$ cat src/rtl/pulse_cfg_ctrl_pkg.sv
// pulse_cfg_ctrl_pkg: shared state encoding, phase levels and index-width derivation
package pulse_cfg_ctrl_pkg;
  typedef enum logic [1:0] {
    ST_BROWSE = 2'd0,
    ST_EDIT   = 2'd1,
    ST_COMMIT = 2'd2
  } state_t;
  localparam logic NS_ON  = 1'b1;
  localparam logic NS_OFF = 1'b0;
  function automatic int iw_of(input int csz);
    return $clog2(csz / 4);
  endfunction
endpackage

$ cat src/rtl/pulse_cfg_ctrl_nibble_step.sv
// nibble_step: wraps one nibble of a vector by +1 or -1, leaving its neighbours untouched
module nibble_step #(
  parameter int CSZ = 64,
  parameter int IW  = 4
) (
  input  logic [CSZ-1:0] i_vec,
  input  logic [IW-1:0]  i_idx,
  input  logic           i_dn,
  output logic [CSZ-1:0] o_vec
);
  logic [3:0] w_nib;
  // replace the addressed nibble with its wrapped successor or predecessor
  always_comb begin
    o_vec = i_vec;
    w_nib = i_vec[{i_idx, 2'b00} +: 4];
    o_vec[{i_idx, 2'b00} +: 4] = i_dn ? w_nib - 4'd1 : w_nib + 4'd1;
  end
endmodule

$ cat src/rtl/pulse_cfg_ctrl.sv
// pulse_cfg_ctrl: button-driven nibble editor for pulse limits with req/ack commit
module pulse_cfg_ctrl
  import pulse_cfg_ctrl_pkg::*;
#(
  parameter int          CSZ      = 64,
  parameter logic [63:0] DEF_UP   = 64'hFF,
  parameter logic [63:0] DEF_DOWN = 64'hFF
) (
  input  logic           i_clk,
  input  logic           i_reset_n,
  input  logic           i_next,
  input  logic           i_prev,
  input  logic           i_sel_phase,
  input  logic           i_mode,
  output logic           o_commit_req,
  input  logic           i_commit_ack,
  output logic [CSZ-1:0] o_lim_up,
  output logic [CSZ-1:0] o_lim_down,
  output logic [3:0]     o_disp_idx,
  output logic [3:0]     o_disp_val,
  output logic           o_phase_up,
  output logic           o_editing,
  output logic           o_busy
);
  localparam int IW = iw_of(CSZ);
  state_t         r_state, w_state_nx;
  logic [CSZ-1:0] r_sh_up, r_sh_down, r_act_up, r_act_down;
  logic [IW-1:0]  r_idx_up, r_idx_down;
  logic           r_phase;
  logic           w_ev_step, w_ev_sel, w_ev_mode, w_dirty, w_ack;
  logic [CSZ-1:0] w_vec, w_stepped, w_cl_up, w_cl_down;
  logic [IW-1:0]  w_idx, w_idx_nx;
  assign w_ev_step = i_next | i_prev;
  assign w_ev_sel  = !w_ev_step & i_sel_phase;
  assign w_ev_mode = !w_ev_step & !i_sel_phase & i_mode;
  assign w_dirty   = (r_sh_up != r_act_up) | (r_sh_down != r_act_down);
  assign w_ack     = (r_state == ST_COMMIT) & i_commit_ack;
  assign w_vec     = (r_phase == NS_ON) ? r_sh_up : r_sh_down;
  assign w_idx     = (r_phase == NS_ON) ? r_idx_up : r_idx_down;
  assign w_idx_nx  = i_next ? w_idx + IW'(1) : w_idx - IW'(1);
  assign w_cl_up   = (r_sh_up == '0) ? CSZ'(1) : r_sh_up;
  assign w_cl_down = (r_sh_down == '0) ? CSZ'(1) : r_sh_down;
  nibble_step #(.CSZ(CSZ), .IW(IW)) u_step (
    .i_vec(w_vec),
    .i_idx(w_idx),
    .i_dn (!i_next),
    .o_vec(w_stepped)
  );
  // state register
  always_ff @(posedge i_clk or negedge i_reset_n) begin
    if (!i_reset_n) r_state <= ST_BROWSE;
    else r_state <= w_state_nx;
  end
  // next state and state-decoded outputs
  always_comb begin
    w_state_nx   = r_state;
    o_commit_req = 1'b0;
    o_busy       = 1'b0;
    o_editing    = 1'b0;
    if (r_state == ST_COMMIT) begin
      o_commit_req = 1'b1;
      o_busy       = 1'b1;
      w_state_nx   = i_commit_ack ? ST_BROWSE : ST_COMMIT;
    end else if (w_ev_mode) begin
      w_state_nx = (r_state == ST_BROWSE) ? ST_EDIT : (w_dirty ? ST_COMMIT : ST_BROWSE);
    end
    o_editing = (r_state == ST_EDIT);
  end
  // shadow, active, index and phase registers
  always_ff @(posedge i_clk or negedge i_reset_n) begin
    if (!i_reset_n) begin
      r_sh_up    <= DEF_UP[CSZ-1:0];
      r_sh_down  <= DEF_DOWN[CSZ-1:0];
      r_act_up   <= DEF_UP[CSZ-1:0];
      r_act_down <= DEF_DOWN[CSZ-1:0];
      r_idx_up   <= '0;
      r_idx_down <= '0;
      r_phase    <= NS_OFF;
    end else begin
      if (w_ack) begin
        r_act_up   <= w_cl_up;
        r_act_down <= w_cl_down;
        r_sh_up    <= w_cl_up;
        r_sh_down  <= w_cl_down;
      end
      if (r_state == ST_BROWSE && w_ev_step) begin
        if (r_phase == NS_ON) r_idx_up <= w_idx_nx;
        else r_idx_down <= w_idx_nx;
      end
      if (r_state == ST_EDIT && w_ev_step) begin
        if (r_phase == NS_ON) r_sh_up <= w_stepped;
        else r_sh_down <= w_stepped;
      end
      if (r_state != ST_COMMIT && w_ev_sel) r_phase <= (r_phase == NS_ON) ? NS_OFF : NS_ON;
    end
  end
  assign o_lim_up   = r_act_up;
  assign o_lim_down = r_act_down;
  assign o_phase_up = r_phase;
  assign o_disp_idx = 4'(w_idx);
  assign o_disp_val = w_vec[{w_idx, 2'b00} +: 4];
endmodule
$ cat config.mk
export PLATFORM = asap7
export DESIGN_NAME = pulse_cfg_ctrl
export DESIGN_NICKNAME = d
export VERILOG_FILES = /design/src/rtl/pulse_cfg_ctrl_pkg.sv /design/src/rtl/pulse_cfg_ctrl_nibble_step.sv /design/src/rtl/pulse_cfg_ctrl.sv
export SDC_FILE = /design/constraint.sdc
export NUM_CORES = 1
export LEC_CHECK = 0
export ABC_AREA = 0
export BUFFER_PORTS_ARGS = -buffer_cell BUFx4_ASAP7_75t_R
export CORE_AREA = 1.2 1.2 21 21.2
export CORNER = TC
export CTS_CLUSTER_DIAMETER = 25
export DETAILED_ROUTE_END_ITERATION = 8
export DIE_AREA = 0 0 22.2 22.4
export PLACE_DENSITY = 0.93
export SLEW_MARGIN = 20
export SYNTH_ARGS = -nofsm -noshare
export SYNTH_HDL_FRONTEND = slang
export SYNTH_HIERARCHICAL = 1
export SYNTH_MINIMUM_KEEP_SIZE = 0
export SYNTH_SLANG_ARGS = --single-unit
export TNS_END_PERCENT = 50
$ cat constraint.sdc
# times in ps, capacitances in fF
create_clock -name i_clk -period 1410 [get_ports i_clk]
set_input_delay 141 -clock i_clk [delete_from_list [all_inputs] [get_ports i_clk]]
set_output_delay 141 -clock i_clk [all_outputs]
set_load 2 [all_outputs]
Word-level counts from Yosys, hierarchy flattened:

Index checks and enable logic that the tools add are counted.

* add/sub/neg operators: 5
* equal/unequal tests: 5
* shifts and indexed selects: 3
* mux-type cells: 20
* bitwise gates (word level): 7
* reductions and logical operators: 11

Operators with widths (count)
* $mux 64: 9
* $logic_not 64->1: 2
* $ne 64x64->1: 2
* $bwmux 64: 1
* $shift 4x8->64 const A: 1
* $shiftx 4x8->64: 1
* $shiftx 64x7->4: 1
* $mux 4: 3
* $mux 2: 5
* $add 4x1->4 const B: 2
* $neg 6->8: 1
* $sub 4x1->4 const B: 2
* $and 1x1->1: 4
* $reduce_and 2->1: 2
* $logic_and 1x1->1: 3
* $eq 2x1->1 const B: 1
* $eq 2x2->1 const B: 1
* $logic_not 1->1: 2
* $logic_not 2->1: 1
* $mux 1: 2
* $ne 2x2->1 const B: 1
* $or 1x1->1: 2
* $reduce_bool 2->1: 1
* $not 1->1: 1

* register bits after elaboration: 267
* bits of input ports: 7
* word-level logic and storage cells: 59

Depth between registers and ports, before layout:

Gate-level depths: netlist of run 1.

* word-level depth: 8
* depth in mapped cells: 21
* depth with buffers taken out: 14

Hierarchy:

The synthesis of run 1 kept the hierarchy.

By module, submodules not included
* pulse_cfg_ctrl: instances 1, cells an instance 1508, area an instance 217.738 um2
* nibble_step: instances 1, cells an instance 342, area an instance 33.417 um2

Worst setup path before layout of run 1:

Ideal clock, no wire load.

* path type: flip-flop to flip-flop
* from: register r_phase, in the netlist o_phase_up
* to: register r_sh_up[29]
* setup time: 19.0 ps
* arrival: 613.8 ps
* required time: 1391.0 ps
* setup slack: 777.1 ps
* stages on the path, launching flop included: 20
* clock period less this slack: 632.9 ps
* cell sequence: DFFASRHQNx1 -> BUFx3 -> BUFx3 -> AND2x2 -> AO21x2 -> INVx1 -> BUFx3 -> BUFx6f -> INVx3 -> OA211x2 -> OR4x1 -> AO22x2 -> BUFx6f -> INVx4 -> FAx1 -> BUFx2 -> AND3x1 -> AO21x1 -> AND2x2 -> AO21x1

* longest elaborated chain between the ends: 8
* elaborated cells between the ends (all ways): 12
* those cells by class: add/sub: 3; shift: 3; mux: 6

Ends and longest elaborated chain
* start, declared: RTL line pulse_cfg_ctrl.sv:29 `logic r_phase;`
* start signal, assigned: RTL line pulse_cfg_ctrl.sv:94 `if (r_state != ST_COMMIT && w_ev_sel) r_phase <= (r_phase == NS_ON) ? NS_OFF : NS_ON;`
* $mux 4 *: RTL line pulse_cfg_ctrl.sv:39 `assign w_idx = (r_phase == NS_ON) ? r_idx_up : r_idx_down;`
* net o_disp_idx[1]: RTL line pulse_cfg_ctrl.sv:19 `output logic [3:0] o_disp_idx,`
* $shiftx 64x7->4: RTL line pulse_cfg_ctrl_nibble_step.sv:15 `w_nib = i_vec[{i_idx, 2'b00} +: 4];`
* $sub 4x1->4 or $add 4x1->4 (tied branches): RTL line pulse_cfg_ctrl_nibble_step.sv:16 `o_vec[{i_idx, 2'b00} +: 4] = i_dn ? w_nib - 4'd1 : w_nib + 4'd1;`
* $mux 4: RTL line pulse_cfg_ctrl_nibble_step.sv:16
* $shiftx 4x8->64: RTL line pulse_cfg_ctrl_nibble_step.sv:16
* $bwmux 64 *: RTL line pulse_cfg_ctrl_nibble_step.sv:16
* net w_stepped[29]: RTL line pulse_cfg_ctrl.sv:31 `logic [CSZ-1:0] w_vec, w_stepped, w_cl_up, w_cl_down;`
* $mux 64 *: RTL line pulse_cfg_ctrl.sv:91 `if (r_phase == NS_ON) r_sh_up <= w_stepped;`
* $mux 64 *: RTL line pulse_cfg_ctrl.sv:90 `if (r_state == ST_EDIT && w_ev_step) begin`
* end signal, assigned: RTL line pulse_cfg_ctrl.sv:72 `r_sh_up <= DEF_UP[CSZ-1:0];`
* end signal, assigned: RTL line pulse_cfg_ctrl.sv:83 `r_sh_up <= w_cl_up;`
* end signal, assigned: RTL line pulse_cfg_ctrl.sv:91
* end, declared: RTL line pulse_cfg_ctrl.sv:27 `logic [CSZ-1:0] r_sh_up, r_sh_down, r_act_up, r_act_down;`

Mark *: on every way through the listed nets, which the timed path passes. The rest lies on a longest branch.
A chain may end at the register's enable or synchronous reset.

Worst setup path after layout of run 1:

* from: register r_phase, in the netlist o_phase_up
* to: register r_sh_up[29]

* longest elaborated chain between the ends: 8
* elaborated cells between the ends (all ways): 12
* those cells by class: add/sub: 3; shift: 3; mux: 6

Ends and longest elaborated chain (RTL line)
* $mux 64 or $mux 4 (tied branches): pulse_cfg_ctrl.sv:38, pulse_cfg_ctrl.sv:39
* $shiftx 64x7->4: pulse_cfg_ctrl_nibble_step.sv:15
* $sub 4x1->4 or $add 4x1->4 (tied branches): pulse_cfg_ctrl_nibble_step.sv:16
* $mux 4: pulse_cfg_ctrl_nibble_step.sv:16
* $shiftx 4x8->64: pulse_cfg_ctrl_nibble_step.sv:16
* $bwmux 64 *: pulse_cfg_ctrl_nibble_step.sv:16
* net w_stepped[29]: pulse_cfg_ctrl.sv:31
* $mux 64 *: pulse_cfg_ctrl.sv:91
* $mux 64 *: pulse_cfg_ctrl.sv:90

Marks and branches as above.

==> flow_summary.yaml, run 1 <==
clock_network:
  clkSinkCount: 267
  clockRootBuffer: "BUFx4"
  cts_resized: 0
  cts_htree_levels: 1
  cts_made_buffers: 31
  hold_buffers: 0
  clkTransAtPathRegs_ps: 18
  clk_latency_ps: 110
  cts_buffer_depth: 3
  cts_tree: "done"
  cts_setup_buffers: 0
cells_and_area:
  register_area_um2: 101
  n_fill_cell: 1645
  diodes: 0
  layout-drive-gt1-share_pct: 31.2
  nets: 2195
  area_growth_pct: 12.9
  multi_input_area_um2: 132
  final_cell_mix: "267 x DFFASRHQNx1, 267 x TIEHIx1, 215 x AO21x1"
  final_util_pct: 73.0
routing:
  post-route-drc-count: 0
  final_antenna_net_count: 0
  drt_wl_total_um: 7090
  route.m4.wl_um: 1370
  viasPerCell: 8.45
  wl_m2_um: 1860
  drt_iter0_drc: 776
  m3_length_um: 3480
  via_count: 19900
  drt-wirelength-per-cell_um: 3.01
  dr.pass1.iters: 4
sta:
  fmax_mhz: 1070
  finalClockSkew_ps: 10.6
  setup_viol: 0
  slew_headroom_pct: 21.3
  setup_tns_ps: 0
  layout_setup_ws_ps: 478
  rsz0062_at_grt: "false"
  period_minus_slack_ps: 932
  fin_crit_sh_pct: 66.1
  final_hold_viol_count: 0
  worst_pin_slew_ps: 252
  slew_viol_final: 0
setup_path:
  path_cells: "INVx3 -> AO21x2 -> INVx2 -> NOR2x1 -> AND2x2 -> OR4x1 -> AO22x2 -> INVx4 -> FAx1 -> BUFx3 -> AND3x1 -> AO21x1 -> AND2x2 -> AO21x1"
  start_kind: "flop"
  reg2reg_slack_ps: 478
  path_class: "reg -> reg"
  end_kind: "flop"
  rr_endpoint: "r_sh_up[29]"
  critPathMaxFanout: 56
  worstPathArrival_ps: 1028
  crit_required_ps: 1506
  crit_slowest_cell: "NOR2x1"
  crit_end: "r_sh_up[29]"
  startpoint: "o_phase_up"
  r2r_start: "o_phase_up"
  r2r_cells: 14
  slowest_delay_ps: 121
synthesis:
  ys_ff_latch: 267
  synth_top_area_share_pct: 40.3
  yosys_most_used_dff: "DFFASRHQNx1"
  synth_cells: 1850
  synth_area_um2: 251
  yosysTopAreaCell: "DFFASRHQNx1"
  synth-async-reset-ratio_pct: 100
  seq_area_frac_synth_pct: 40.3
  avgSynthCellArea_um2: 0.136
  synth_warnings: 33
  synth_area_leaders: "DFFASRHQNx1 40%, AO21x1 7.5%, XOR2x2 7.5%"
  synth_cell_types: 44
die:
  die_h_um: 22.4
  num_rows: 73
  core_area_um2: 388
  start_util_pct: 64.7
  dieWidth_um: 22.2
  num_io_pins: 147
  die_area_um2: 497
power_and_ir_drop:
  p_leak_nw: 195
  pwr-share-comb_pct: 63.0
  ir_drop_uv: 3070
  power.switching_mw: 0.916
  clkPwrFrac_pct: 9.5
  internal-power_mw: 1.15
  p_seq_share_pct: 27.5
  swShare_pct: 44.4
  power_density_nw_per_um2: 7280
global_routing:
  grt_pass1_wl_um: 10300
  overflow: 0
  grt_pass1_vias: 17100
  grt_max_degree: 133
  grt_use_total_pct: 16.6
placement:
  dp_hpwl_um: 5330
  pre_cts_ws_ps: 508
  port_buffers: 146
  place_congestion: 0.659
outcome:
  outcome: "finished, final reports clean"
job:
  maxCapViolCount: 0
worst_hold_path:
  min_path_type: "in -> async"
## flip-flops by register name, summed over array words and instances, names as in the netlist
name,flops
r_idx_up,4
r_state,2
o_phase_up,1
r_sh_down,64
r_sh_up,64
o_lim_up,64
o_lim_down,64
r_idx_down,4
## worst min path at each step
stage,start,to,slack [ps]
2_1_floorplan,r_idx_up[3],r_idx_up[3],71
3_3_place_gp,r_idx_up[3],r_idx_up[3],73
3_5_place_dp,r_idx_up[3],r_idx_up[3],74
4_1_cts,i_reset_n,o_lim_up[63],46
5_1_grt,i_reset_n,o_lim_up[8],34
6_report,i_reset_n,o_lim_down[9],37
## Yosys cell counts (3+ instances only)
master and instances:
AND4x1 64, OR4x1 29, BUFx2 97, FAx1 3
BUFx3 19, AO21x1 215, AO221x2 11, AND3x1 52
OA211x2 23, AO22x1 3, OAI22x1 4, AND5x1 14
OR3x1 25, OA22x2 3, OA21x2 160, AOI221x1 4
XNOR2x2 7, XOR2x2 117, DFFASRHQNx1 267, OR2x2 7
BUFx6f 6, INVx1 169, NAND2x1 181, BUFx4f 3
AOI21x1 63, AO221x1 14, NOR2x1 131, OR5x1 11
AND2x2 129
## layout make-up
| cell class | instances | area share, % |
|---|---|---|
| tap | 146 | 1.50 |
| inverter | 173 | 2.72 |
| multi-input combinational | 1283 | 46.6 |
| clock inverter | 4 | 0.118 |
| tie | 267 | 4.12 |
| timing repair buffer | 162 | 6.33 |
| clock buffer | 52 | 2.94 |
| sequential | 267 | 35.7 |
## cells by family (layout without fill, tap and decap cells)
| group | after synthesis | in the layout | synth area share, % |
|---|---|---|---|
| other | 1 | 267 | 0.0174 |
| buffers and inverters | 299 | 391 | 7.12 |
| adder cells (fa/ha/maj) | 3 | 3 | 0.244 |
| AO/OA/AOI/OAI | 508 | 508 | 20.9 |
| flip-flops | 267 | 267 | 40.3 |
| XOR/XNOR | 125 | 125 | 7.99 |
| AND/OR/NAND/NOR | 647 | 647 | 23.5 |
## power groups by stage
stage                     Sequential, mW  Combinational, mW  Clock, mW
after floorplan                    0.512               1.05          0
after global placement             0.560               1.25          0
after detailed placement           0.563               1.26          0
after CTS                          0.559               1.27      0.194
after global routing               0.569               1.33      0.201
final                              0.567               1.30      0.197
## critical path: cells and delay by family, from the launching register on
kind,cells,cell delay (ps)
compound gates,4,179
fa+ha+maj,1,121
buf+inv,4,256
flops,1,89
simple gates,5,253
## metal layers
layer  track usage [%]  share of wire (%)
M7               0.798               0.38
M6              0.0126              0.085
M5                4.94                4.9
M4                6.04                 19
M3                33.7                 49
M2                36.5                 26
## per-stage QoR
stage / hold WS [ps] / power, mW / cells / area [um^2]
after global routing: 34.2 / 2.10 / 2354 / 283
after CTS: 45.8 / 2.02 / 2350 / 282
after detailed placement: 74.1 / 1.83 / 2294 / 273
final: 37.2 / 2.06 / 2354 / 283
after global placement: 72.8 / 1.81 / 2294 / 273
after floorplan: 70.9 / 1.57 / 2116 / 263
Power figures use the tool's default switching activity.
==> run 2: changes to the inputs <==
--- a/config.mk
+++ b/config.mk
@@ -7,12 +7,12 @@
 export LEC_CHECK = 0
 export ABC_AREA = 0
 export BUFFER_PORTS_ARGS = -buffer_cell BUFx4_ASAP7_75t_R
-export CORE_AREA = 1.2 1.2 21 21.2
+export CORE_AREA = 1.2 1.2 21.6 21.8
 export CORNER = TC
 export CTS_CLUSTER_DIAMETER = 25
 export DETAILED_ROUTE_END_ITERATION = 8
-export DIE_AREA = 0 0 22.2 22.4
-export PLACE_DENSITY = 0.93
+export DIE_AREA = 0 0 22.8 23
+export PLACE_DENSITY = 0.89
 export SLEW_MARGIN = 20
 export SYNTH_ARGS = -nofsm -noshare
 export SYNTH_HDL_FRONTEND = slang
==> constraint.sdc (replaced) <==
# times in ps, capacitances in fF
create_clock -name i_clk -period 897 [get_ports i_clk]
set_input_delay 89.7 -clock i_clk [delete_from_list [all_inputs] [get_ports i_clk]]
set_output_delay 89.7 -clock i_clk [all_outputs]
set_load 2 [all_outputs]
==> flow_summary.yaml, run 2 (synthesis results as in run 1) <==
outcome:
  outcome: "finished, final reports clean"
sta:
  setup_tns_ps: 0
  finalClockSkew_ps: 8.55
  layout_setup_ws_ps: 49.3
  fin_crit_sh_pct: 94.5
  worst_pin_slew_ps: 253
  slew_headroom_pct: 21.1
  rsz0062_at_grt: "false"
  period_minus_slack_ps: 848
  setup_viol: 0
  final_hold_viol_count: 0
  slew_viol_final: 0
  fmax_mhz: 1180
worst_hold_path:
  min_path_type: "in -> async"
power_and_ir_drop:
  report.power.total_mw: 3.28
  p_seq_share_pct: 27.1
  internal-power_mw: 1.83
  power_density_nw_per_um2: 11500
  clkPwrFrac_pct: 10.0
  power.switching_mw: 1.45
  pwr-share-comb_pct: 62.9
  p_leak_nw: 198
  ir_drop_uv: 5660
  swShare_pct: 44.2
placement:
  port_buffers: 146
  place_congestion: 0.647
  placed_area_um2: 274
  pre_cts_ws_ps: 89.0
  dp_hpwl_um: 5340
global_routing:
  grt_use_total_pct: 15.8
  grt_pass1_vias: 17300
  overflow: 0
  grt_max_degree: 135
  grt_pass1_wl_um: 10400
routing:
  drt_iter0_drc: 709
  drt_wl_total_um: 7180
  viasPerCell: 8.44
  final_antenna_net_count: 0
  dr.pass1.iters: 4
  post-route-drc-count: 0
  drt-wirelength-per-cell_um: 3.03
  via_count: 20000
cells_and_area:
  final_cell_mix: "267 x DFFASRHQNx1, 267 x TIEHIx1, 215 x AO21x1"
  diodes: 0
  layout-drive-gt1-share_pct: 31.6
  nets: 2205
  area_growth_pct: 13.7
  n_fill_cell: 1869
  stdcell_area_um2: 285
clock_network:
  clk_latency_ps: 102
  cts_tree: "done"
  clkSinkCount: 267
  clkTransAtPathRegs_ps: 16
  clockRootBuffer: "BUFx4"
  cts_setup_buffers: 0
  cts_buffer_depth: 3
  cts_made_buffers: 34
  cts_htree_levels: 2
setup_path:
  end_kind: "flop"
  start_kind: "flop"
  reg2reg_slack_ps: 49
  path_class: "reg -> reg"
  critPathMaxFanout: 33
  crit_required_ps: 976
  r2r_cells: 12
  worstPathArrival_ps: 926
die:
  die_area_um2: 524
  num_rows: 75
  dieWidth_um: 22.8
  core_area_um2: 412
  die_h_um: 23
  start_util_pct: 60.9
  num_io_pins: 147
job:
  maxCapViolCount: 0
[run 2: layout make-up]
type / instances / area [um^2] / area share (%)
clock inverters: 3 / 0.233 / 0.0817
flip-flops and latches: 267 / 101 / 35.5
well taps: 150 / 4.37 / 1.53
inverters: 173 / 7.71 / 2.70
tie cells: 267 / 11.7 / 4.09
multi-input cells: 1283 / 132 / 46.2
repair buffers: 169 / 19.0 / 6.66
clock buffers: 58 / 9.24 / 3.24
[run 2: timing repair]
action                                 CTS  global route
hold buffers                             0             1
gates resized for setup                  0             0
endpoints found under the hold margin    0            16
[run 2: critical path, stage by stage, from the launching register on]
cell and delay (ps):
DFFASRHQNx1 59, BUFx3 43, INVx3 58, AO21x2 84, INVx2 76, NOR2x1 97
AND2x2 48, OR4x1 38, AO22x2 46, OR4x1 102, NAND2x2 79, AO221x2 45
AO21x1 19
[run 2: path summary, 6_finish.rpt]
path | start | to
max | o_phase_up | r_sh_down[23]
min in group i_clk | i_mode | r_state[0]
max reg2reg | o_phase_up | r_sh_down[23]
min | i_reset_n | o_lim_up[8]
max in group asynchronous | i_reset_n | r_sh_down[0]
min reg2reg | r_sh_up[29] | o_lim_up[29]
[run 2: through the flow]
stage | cells | util, % | hold slack, ps
after floorplan | 2116 | - | 63.0
after global placement | 2303 | 66.4 | 72.5
after detailed placement | 2303 | 66.4 | 73.3
after CTS | 2364 | 68.7 | 19.2
after global routing | 2370 | 69.2 | 10.6
final | 2370 | 69.2 | 13.2
[run 2: power by group through the flow]
stage | Sequential [mW] | Clock [mW] | Combinational, mW
after global placement | 0.878 | 0 | 1.99
final | 0.889 | 0.329 | 2.06
after floorplan | 0.805 | 0 | 1.66
after CTS | 0.876 | 0.326 | 2.02
after global routing | 0.893 | 0.339 | 2.11
after detailed placement | 0.883 | 0 | 2.01
[run 2: metal layers]
layer  wire (um)  GRT usage, %
M2          2000          34.1
M3          3540          32.5
M4          1210          5.30
M5           418          5.74
M6             6             0
M7             0             0
==> run 3: changes to the inputs <==
--- a/config.mk
+++ b/config.mk
@@ -7,12 +7,12 @@
 export LEC_CHECK = 0
 export ABC_AREA = 0
 export BUFFER_PORTS_ARGS = -buffer_cell BUFx4_ASAP7_75t_R
-export CORE_AREA = 1.2 1.2 21.6 21.8
+export CORE_AREA = 1.2 1.2 22.7 22.9
 export CORNER = TC
 export CTS_CLUSTER_DIAMETER = 25
 export DETAILED_ROUTE_END_ITERATION = 8
-export DIE_AREA = 0 0 22.8 23
-export PLACE_DENSITY = 0.89
+export DIE_AREA = 0 0 23.9 24.1
+export PLACE_DENSITY = 0.85
 export SLEW_MARGIN = 20
 export SYNTH_ARGS = -nofsm -noshare
 export SYNTH_HDL_FRONTEND = slang
==> constraint.sdc (replaced) <==
# times in ps, capacitances in fF
create_clock -name i_clk -period 770 [get_ports i_clk]
set_input_delay 77 -clock i_clk [delete_from_list [all_inputs] [get_ports i_clk]]
set_output_delay 77 -clock i_clk [all_outputs]
set_load 2 [all_outputs]
==> flow_summary.yaml, run 3 (synthesis results as in run 1) <==
outcome:
  outcome: "finished, final reports clean"
setup_path:
  path_class: "reg -> reg"
  critPathMaxFanout: 27
  crit_slowest_cell: "OR4x1"
  crit_required_ps: 834
  path_cells: "AND2x2 -> AO21x2 -> INVx2 -> INVx3 -> AND2x2 -> AO221x1 -> AO22x2 -> OR4x1 -> NAND2x2 -> AO221x2 -> AO21x1"
  start_kind: "flop"
  worstPathArrival_ps: 745
  crit_family: "simple AND/OR/NAND/NOR gates"
  reg2reg_slack_ps: 88
  end_kind: "flop"
  path_buf_inv: 2
  slowest_delay_ps: 92
  cp_common_cell: "AND2x2"
cells_and_area:
  nets: 2191
  area_growth_pct: 12.9
  diodes: 0
  final_cell_mix: "267 x DFFASRHQNx1, 267 x TIEHIx1, 215 x AO21x1"
  layout-drive-gt1-share_pct: 30.7
clock_network:
  cts_made_buffers: 16
  cts_tree: "done"
  clockRootBuffer: "BUFx8"
  cts_htree_levels: 1
  clkTransAtPathRegs_ps: 19
  clk_latency_ps: 88
  clkSinkCount: 267
  cts_buffer_depth: 3
routing:
  dr.pass1.iters: 4
  final_antenna_net_count: 0
  drt-wirelength-per-cell_um: 3.05
  viasPerCell: 8.38
  drt_wl_total_um: 7170
  via_count: 19700
  post-route-drc-count: 0
  drt_iter0_drc: 636
sta:
  setup_tns_ps: 0
  setup_viol: 0
  slew_headroom_pct: 30.7
  slew_viol_final: 0
  finalClockSkew_ps: 9.11
  period_minus_slack_ps: 682
  worst_pin_slew_ps: 222
  final_hold_viol_count: 0
  fin_crit_sh_pct: 88.5
  rsz0062_at_grt: "false"
  fmax_mhz: 1470
job:
  maxCapViolCount: 0
placement:
  dp_hpwl_um: 5450
  port_buffers: 146
  place_congestion: 0.621
global_routing:
  grt_pass1_wl_um: 10300
  grt_pass1_vias: 16900
  grt_use_total_pct: 14.3
  grt_max_degree: 126
  overflow: 0
die:
  start_util_pct: 54.9
  die_area_um2: 576
  num_rows: 79
  die_h_um: 24.1
  core_area_um2: 457
  num_io_pins: 147
  dieWidth_um: 23.9
worst_hold_path:
  min_path_type: "in -> async"
==> run 3: cell types whose count changed in the layout (fill, tap and decap cells not counted), sizes merged <==
cell,previous run,this run
CKINVDC,0,1
INV,176,175
BUF,227,198
==> run 3: worst paths after layout <==
check / from / endpoint / cells after the start
max: o_phase_up / r_sh_up[31] / 11
min in group i_clk: i_commit_ack / r_state[1] / 4
max reg2reg: o_phase_up / r_sh_up[31] / 11
max in group asynchronous: i_reset_n / o_lim_up[2] / 4
min reg2reg: r_idx_up[1] / r_idx_up[1] / 2
min: i_reset_n / r_sh_down[37] / 2
==> run 3: final cells by class <==
class,count,area (um^2)
repair buffers,173,19.6
well taps,158,4.61
inverters,173,7.71
clock inverters,3,0.554
flip-flops and latches,267,101
clock buffers,25,6.09
multi-input cells,1283,132
tie cells,267,11.7
fillers,2130,174
==> run 3: timing repair <==
| action | CTS | global route |
|---|---|---|
| hold buffers | 1 | 0 |
| gates resized for setup | 0 | 0 |
| setup buffers | 0 | 0 |
| hold endpoints to repair | 2 | 0 |
==> run 3: stage by stage <==
stage	util (%)	setup slack [ps]	instance area (um^2)	hold slack, ps	std cells
global placement	60.0	127	275	72.5	2315
CTS	61.5	109	281	15.0	2344
global route	62.0	77.8	283	4.08	2349
detailed placement	60.0	114	275	74.3	2315
finish	62.0	88.4	283	4.11	2349
floorplan	-	137	263	50.3	2116
==> run 3: metal layers <==
metal  part of all wire [%]  wire (um)  GRT usage [%]
M7                    0.014          1              0
M6                     0.17         12              0
M5                      4.6        329           4.10
M4                       17       1250           5.39
M3                       49       3540           29.5
M2                       28       2040           31.4
Power of run 3 is left out: the tool's default activity adds up to more than one toggle a clock period on the data nets, which glitch-free logic cannot reach.
